===== config.mk =====
export PLATFORM = asap7
export DESIGN_NAME = thermo_rx
export DESIGN_NICKNAME = d
export VERILOG_FILES = /design/src/rtl/thermo_pkg.sv /design/src/rtl/thermo_to_index.sv /design/src/rtl/thermo_rx.sv
export SDC_FILE = /design/constraint.sdc
export NUM_CORES = 1
export LEC_CHECK = 0
export BUFFER_PORTS_ARGS = -buffer_cell BUFx2_ASAP7_75t_R
export CAP_MARGIN = 20
export CORE_MARGIN = 3
export CORE_UTILIZATION = 37
export CORNER = BC
export CTS_BUF_LIST = BUFx8_ASAP7_75t_R
export DETAILED_ROUTE_END_ITERATION = 12
export SYNTH_ARGS = -nofsm -noshare
export SYNTH_HDL_FRONTEND = slang
export SYNTH_SLANG_ARGS = --single-unit

===== constraint.sdc =====
# times in ps, capacitances in fF
create_clock -name clock -period 360 [get_ports clock]
set_clock_uncertainty 15 [all_clocks]
set_input_delay 0 -clock clock [delete_from_list [all_inputs] [get_ports clock]]
set_output_delay 0 -clock clock [all_outputs]
set_load 1 [all_outputs]

===== src/rtl/thermo_pkg.sv =====
// rtl/thermo_pkg.sv - shared types and constants for the thermometer-code receiver
package thermo_pkg;

  localparam int FRAME_BITS = 8;
  localparam int IDX_W      = 3;

  typedef enum logic {
    IDLE = 1'b0,
    RECV = 1'b1
  } rx_state_t;

  localparam logic [FRAME_BITS-1:0] THERMO_MIN = 8'h01;
  localparam logic [FRAME_BITS-1:0] THERMO_MAX = 8'hFF;

  // Legal code for address n: the low n+1 bits set.
  function automatic logic [FRAME_BITS-1:0] thermo_code(input int n);
    return FRAME_BITS'((1 << (n + 1)) - 1);
  endfunction

endpackage


===== src/rtl/thermo_to_index.sv =====
// rtl/thermo_to_index.sv - combinational thermometer word to address decoder
module thermo_to_index
  import thermo_pkg::*;
(
  input  logic [FRAME_BITS-1:0] word,
  output logic [IDX_W-1:0]      addr,
  output logic                  error
);

  always_comb begin
    addr  = '0;
    error = 1'b1;
    for (int n = 0; n < FRAME_BITS; n++) begin
      if (word == thermo_code(n)) begin
        addr  = IDX_W'(n);
        error = 1'b0;
      end
    end
  end

endmodule


===== src/rtl/thermo_rx.sv =====
// rtl/thermo_rx.sv - serial thermometer-code frame receiver with saturating error count
module thermo_rx
  import thermo_pkg::*;
#(
  parameter int ERR_CNT_W = 8
) (
  input  logic                  clock,
  input  logic                  clear_n,
  input  logic                  enable,
  input  logic                  serial_in,
  output logic [FRAME_BITS-1:0] word,
  output logic [IDX_W-1:0]      addr_out,
  output logic                  valid,
  output logic                  error,
  output logic [ERR_CNT_W-1:0]  err_count
);

  rx_state_t               state;
  logic [IDX_W-1:0]        bit_cnt;
  logic [FRAME_BITS-2:0]   shift;
  logic [FRAME_BITS-1:0]   frame;
  logic [IDX_W-1:0]        dec_addr;
  logic                    dec_err;

  // Bit 7 is never stored: the frame is decoded straight from serial_in on its last edge.
  assign frame = {serial_in, shift};

  thermo_to_index u_dec (
    .word  (frame),
    .addr  (dec_addr),
    .error (dec_err)
  );

  always_ff @(posedge clock or negedge clear_n) begin
    if (!clear_n) begin
      state     <= IDLE;
      bit_cnt   <= '0;
      shift     <= '0;
      word      <= '0;
      addr_out  <= '0;
      valid     <= 1'b0;
      error     <= 1'b0;
      err_count <= '0;
    end else begin
      valid <= 1'b0;
      case (state)
        IDLE: begin
          bit_cnt <= '0;
          shift   <= '0;
          if (enable) begin
            state   <= RECV;
            shift   <= {{(FRAME_BITS-2){1'b0}}, serial_in};
            bit_cnt <= IDX_W'(1);
          end
        end
        RECV: begin
          if (!enable) begin
            state   <= IDLE;
            bit_cnt <= '0;
            shift   <= '0;
          end else begin
            bit_cnt <= bit_cnt + IDX_W'(1);
            if (bit_cnt == IDX_W'(FRAME_BITS - 1)) begin
              word     <= frame;
              addr_out <= dec_addr;
              error    <= dec_err;
              valid    <= 1'b1;
              if (dec_err && (err_count != {ERR_CNT_W{1'b1}}))
                err_count <= err_count + ERR_CNT_W'(1);
            end else begin
              shift[bit_cnt] <= serial_in;
            end
          end
        end
        default: state <= IDLE;
      endcase
    end
  end

endmodule


==> run metrics, run 1 <==
RSZ-0062 raised after global routing=no; Placed Area=27.9 um^2; via/cell ratio=5.51; P_leak=15.9 nW; Via Count=1576; DRC=0; Worst Path Max Fanout=20; Total GRT Usage=0.0282; Top-Level Pins=25; die height=14.0 um; sequential element share of the synthesized area=0.506; share of layout cells above drive strength 1=0.309; clk sinks=32; H-tree levels=2; Worst Path Required=366 ps; WL final=443 um; Initial Utilization=0.396; Placer Congestion=0.519; CP endpoint kind=register; Syn Area/Cell=0.148 um^2; Setup Total Neg Slack=0 ps; commonest non-fill, non-tap cell in the layout=BUFx2; Final setup viols=0; Post-DRT Antenna Nets=0; Core ar.=60.4 um^2; worst min path class=input pin to asynchronous set/reset pin; Period minus WS final=270 ps; fin area=30.0 um^2; grt total ovfl=0; dpl ws=91.2 ps; CTS clk-pin slew, worst paths=10 ps; post-CTS setup repair buffer count=0; nets=233; Final WS setup=89.9 ps; Fin. Hold Viols=0; achievable clock frequency=3700 MHz; slew margin rel.=0.684; Pwr Total=0.254 mW; outcome=completed; DR pass1 iterations=2; PortBufs=24; TritonCTS clock tree=done; Peak VDD IR=2240 uV; vias in the first global route=1387; fin. max-slew vios=0; startpoint types=register; worst-skew pair later-pin latency=35 ps; Avg WL per Cell=1.55 um; number of library cell types mapped by synthesis=27; most frequent cells in the layout=36 x BUFx2, 32 x INVx1, 32 x DFFASRHQNx1, 32 x TIEHIx1, 14 x NAND2x1; Mapped Area=24.0 um^2; flops & latches, synth=32; Mapped Cells=162; Worst-Margin Slew=101 ps; Async SR Flop Fraction=1.00; diode count=0; number of CTS-inserted buffers=5; CTS resizes=0; Most used DFF post-synth=DFFASRHQNx1; DRT iter0 DRCs=28; CTS max path bufs=2; Root Buffer=BUFx8; Syn. warnings=1; first-pass GRT wire length=709 um; die area=197 um^2; P&R area growth vs syn=25.1%; critical path class=register to register; Max-Cap Viols=0; crit share post-route=0.750; num rows=28; CTS Hold Buffers Added=12; DP HPWL=331 um; Pwr per Cell Area=8490 mW/mm^2; Worst EP arrival=276 ps; largest net degree at the start of global routing=33; Die X=14.0 um
## metal layers
metal / wire length [um] / GRT usage / share of wire
M7: 0 / 0 / 0
M6: 0 / 0 / 0
M3: 202 / 0.0514 / 0.46
M2: 189 / 0.0627 / 0.43
M5: 18 / 0.00977 / 0.041
M4: 33 / 0.0142 / 0.074
## worst paths after layout
check,cells after the start,slack (ps),start,to
worst max-delay path,6,90,bit_cnt[0],err_count[5]
worst min-delay path,4,1,clear_n,word[6]
worst max register to register,6,90,bit_cnt[0],err_count[5]
worst min register to register,1,24,error,error
max in group asynchronous,4,308,clear_n,word[7]
min in group clock,5,9,serial_in,word[7]
## registers in the layout (all words and copies together) (netlist names)
register	count
err_count	8
valid	1
word	8
state	1
bit_cnt	3
shift	7
error	1
addr_out	3
## cell families after synthesis
kind of cell              Yosys count  share of synthesized area
and+or+nand+nor                    53                      0.213
AOI/OAI and AO/OA                  30                      0.133
xor gates and xnor gates            8                     0.0572
DFF                                32                      0.506
other                               1                    0.00183
buffers and inverters              38                     0.0883
## worst max-delay path, stage by stage, from the launching register on
cell and delay (ps):
DFFASRHQNx1 59, OR3x1 29, OR3x2 32, INVx2 29, OA211x2 39, AND5x2 32, XNOR2x1 16
## cell type report
type                    count  area [um^2]
multi-input cells          91         9.67
fillers                   344         30.5
inverters                  31         1.37
tie cells                  32         1.40
flip-flops and latches     32         12.1
clock inverters             2       0.0875
clock buffers               6         1.05
well taps                  56         1.63
repair buffers             36         2.62
## Yosys cell counts, types with 4 or more instances
library cell | instances | area [um^2]
XNOR2x1 | 6 | 1.05
OR3x1 | 11 | 0.962
AND2x2 | 4 | 0.350
AO21x1 | 5 | 0.437
NAND2x1 | 14 | 1.22
OA21x2 | 11 | 1.12
OA211x2 | 6 | 0.700
OAI21x1 | 5 | 0.583
DFFASRHQNx1 | 32 | 12.1
AND4x1 | 4 | 0.408
INVx1 | 30 | 1.31
AND3x1 | 6 | 0.525
## stage by stage
stage,hold WS (ps),util,std cells
after floorplan,-31.9,-,193
final,1.08,0.496,286
after global placement,-9.67,0.463,266
after global routing,4.14,0.496,286
after detailed placement,-9.64,0.463,266
after CTS,2.47,0.496,286
## report_power, final
part | leakage, nW | internal [mW] | total [mW] | switching, mW
combinational | 11.2 | 0.0114 | 0.0260 | 0.0146
sequential | 3.72 | 0.103 | 0.106 | 0.00350
clock | 0.946 | 0.0763 | 0.122 | 0.0458
Note: power is estimated with default switching activity, not from simulation.
==> run 2, diff against run 1 <==
--- a/config.mk
+++ b/config.mk
@@ -5,6 +5,7 @@
 export SDC_FILE = /design/constraint.sdc
 export NUM_CORES = 1
 export LEC_CHECK = 0
+export ABC_AREA = 1
 export BUFFER_PORTS_ARGS = -buffer_cell BUFx2_ASAP7_75t_R
 export CAP_MARGIN = 20
 export CORE_MARGIN = 3
==> constraint.sdc (replaced) <==
# times in ps, capacitances in fF
create_clock -name clock -period 230 [get_ports clock]
set_clock_uncertainty 15 [all_clocks]
set_input_delay 0 -clock clock [delete_from_list [all_inputs] [get_ports clock]]
set_output_delay 0 -clock clock [all_outputs]
set_load 1 [all_outputs]
==> run 2 against run 1 <==
Sequential power grew 36%. Total power increased by 53%. Register-to-register slack worse by 67 ps. Critical path type unchanged. Synthesized cell count increased by 14%. Utilization down 0.68 points. Via count is 6.5% higher. Wire length grew 7.7%. Sequential share of layout area is 4.1 points lower. Non-clock buffer count is 4 higher. Count of clock-buffer cells in the layout grew 1. Sequential cell count unchanged. Combinational power increased by 38%.
==> run metrics, run 2 <==
outcome=completed; commonest non-fill, non-tap cell in the layout=BUFx2; Mapped Cells=184; XOR/XNOR Fraction of Synth Area=0.0360; DR pass1 iterations=2; DRC=0; share of layout cells above drive strength 1=0.302; Pwr per Cell Area=11700 mW/mm^2; internal power=0.289 mW; CTS clk-pin slew, worst paths=11 ps; num rows=30; largest net degree at the start of global routing=33; Final setup viols=0; TritonCTS clock tree=done; worst min path class=input pin to register; DRT iter0 DRCs=30; Setup Total Neg Slack=0 ps; fin. max-slew vios=0; die height=14.5 um; P_leak=17.4 nW; Most used DFF post-synth=DFFASRHQNx1; RSZ-0062 raised after global routing=no; Worst path max stage delay=52 ps; Die X=14.5 um; Clock power frac=0.538; Fin. Hold Viols=0; post-CTS setup repair buffer count=0; achievable clock frequency=4830 MHz; Logic pwr share=0.092; H-tree levels=2; Via Count=1679; Root Buffer=BUFx8; via/cell ratio=5.28; Avg WL per Cell=1.50 um; Initial Utilization=0.391; Compound-Gate Fraction of Synth Area=0.156; Worst Path Required=237 ps; Core ar.=68.2 um^2; Syn. warnings=1; most frequent cells in the layout=36 x BUFx2, 34 x INVx1, 32 x DFFASRHQNx1, 32 x TIEHIx1, 25 x NOR2x1; Worst Path Max Fanout=5; Mapped Area=26.7 um^2; placed cells=299; grt total ovfl=0; Switching Fraction=0.256; worst-skew pair later-pin latency=36 ps; synth top area cells=DFFASRHQNx1 45%, NOR2x1 8.2%, INVx1 5.6%; Total GRT Usage=0.0287; non-filler instance count after layout=318; area share of and/or/nand/nor cells after synthesis=0.257; flops & latches, synth=32; fin area=33.4 um^2; commonest cells in the netlist=34 x INVx1, 32 x DFFASRHQNx1, 25 x NOR2x1, 13 x AO21x1, 11 x OAI21x1; crit share post-route=0.901; vias in the first global route=1644; P_sw=0.0997 mW; biggest regs=err_count (8), word (8), shift (7); slew margin rel.=0.649; Adder-Cell Fraction of Synth Area=0; Async SR Flop Fraction=1.00; Reg power frac=0.369; Placed Area=31.3 um^2; diode count=0; Period minus WS final=207 ps; clk sinks=32; number of library cell types mapped by synthesis=26; CP endpoint kind=register; die area=210 um^2; WL final=477 um; Finished Core Util=0.489; sequential element share of the synthesized area=0.454; P&R area growth vs syn=24.9%; Peak VDD IR=4210 uV; area share of the largest cell type after synthesis=0.454; startpoint types=register; Post-DRT Antenna Nets=0; nets=262; CTS max path bufs=2; Worst-Margin Slew=112 ps; most common cell in the netlist=INVx1; largest family of logic cells by synthesized area=simple AND/OR/NAND/NOR gates; Placer Congestion=0.514; largest area contributor in the netlist=DFFASRHQNx1; Worst EP arrival=214 ps; DP HPWL=377 um; Pwr Total=0.389 mW; number of CTS-inserted buffers=5; slowest CP cell=DFFASRHQNx1; CP Buf/Inv Count=1; critical path class=register to register; Syn Area/Cell=0.145 um^2; first-pass GRT wire length=783 um; cell family with most CP delay=simple AND/OR/NAND/NOR gates; Max-Cap Viols=0; CP Cell Sequence=NOR2x2 > NAND2x2 > NOR2x2 > AND3x1 > BUFx3 > OAI21x1 > OAI21x1; PortBufs=24; Top-Level Pins=25
run 2: layer usage:
layer	GRT usage	vias to the layer above	wire (um)
M3	0.0574	59	228
M4	0.00972	16	28
M6	0	0	0
M2	0.0601	913	200
M5	0.0118	0	19
M7	0	-	0
M1	-	691	-
run 2: power by group through the flow:
stage | Combinational, mW | Sequential (mW) | Clock [mW]
CTS | 0.0357 | 0.144 | 0.211
global route | 0.0384 | 0.144 | 0.218
finish | 0.0359 | 0.144 | 0.209
floorplan | 0.0226 | 0.146 | 0
global placement | 0.0313 | 0.147 | 0
detailed placement | 0.0316 | 0.147 | 0
run 2: layout make-up:
type	count	area (um^2)
flip-flops and latches	32	12.1
fillers	418	34.9
well taps	60	1.75
multi-input cells	108	12.0
inverters	39	1.91
tie cells	32	1.40
repair buffers	40	2.97
clock buffers	7	1.22
run 2: worst paths after layout:
path	from	endpoint	slack, ps	cells after the start
hold reg to reg	word[7]	word[7]	33	2
setup / recovery	err_count[1]	err_count[3]	23	7
hold / removal	serial_in	shift[2]	0.8	4
min in group asynchronous	clear_n	err_count[7]	7	5
max in group asynchronous	clear_n	addr_out[1]	163	5
setup reg to reg	err_count[1]	err_count[3]	23	7
run 2: kinds of logic after synthesis:
group                     Yosys count
AOI/OAI and AO/OA                  39
xor gates and xnor gates            6
buffers and inverters              43
DFF                                32
other                               1
and+or+nand+nor                    63
run 2: repair_timing:
item,CTS,global route
hold buffers,11,1
setup endpoints to repair,0,0
endpoints found under the hold margin,44,1
resized for setup,0,0
run 2: worst reg2reg max path, delay by kind of cell, from the launching register on:
kind	cells	stage delay, ps
and+or+nand+nor	4	84
buffers and inverters	1	27
AOI/OAI and AO/OA	2	16
DFF	1	52
run 2: per-stage QoR:
| step | setup slack, ps | hold WS [ps] |
|---|---|---|
| after floorplan | 42.0 | -31.9 |
| after global placement | 27.0 | -9.75 |
| after detailed placement | 23.1 | -9.60 |
| after CTS | 21.8 | 1.05 |
| after global routing | 14.0 | 1.82 |
| final | 22.8 | 0.757 |
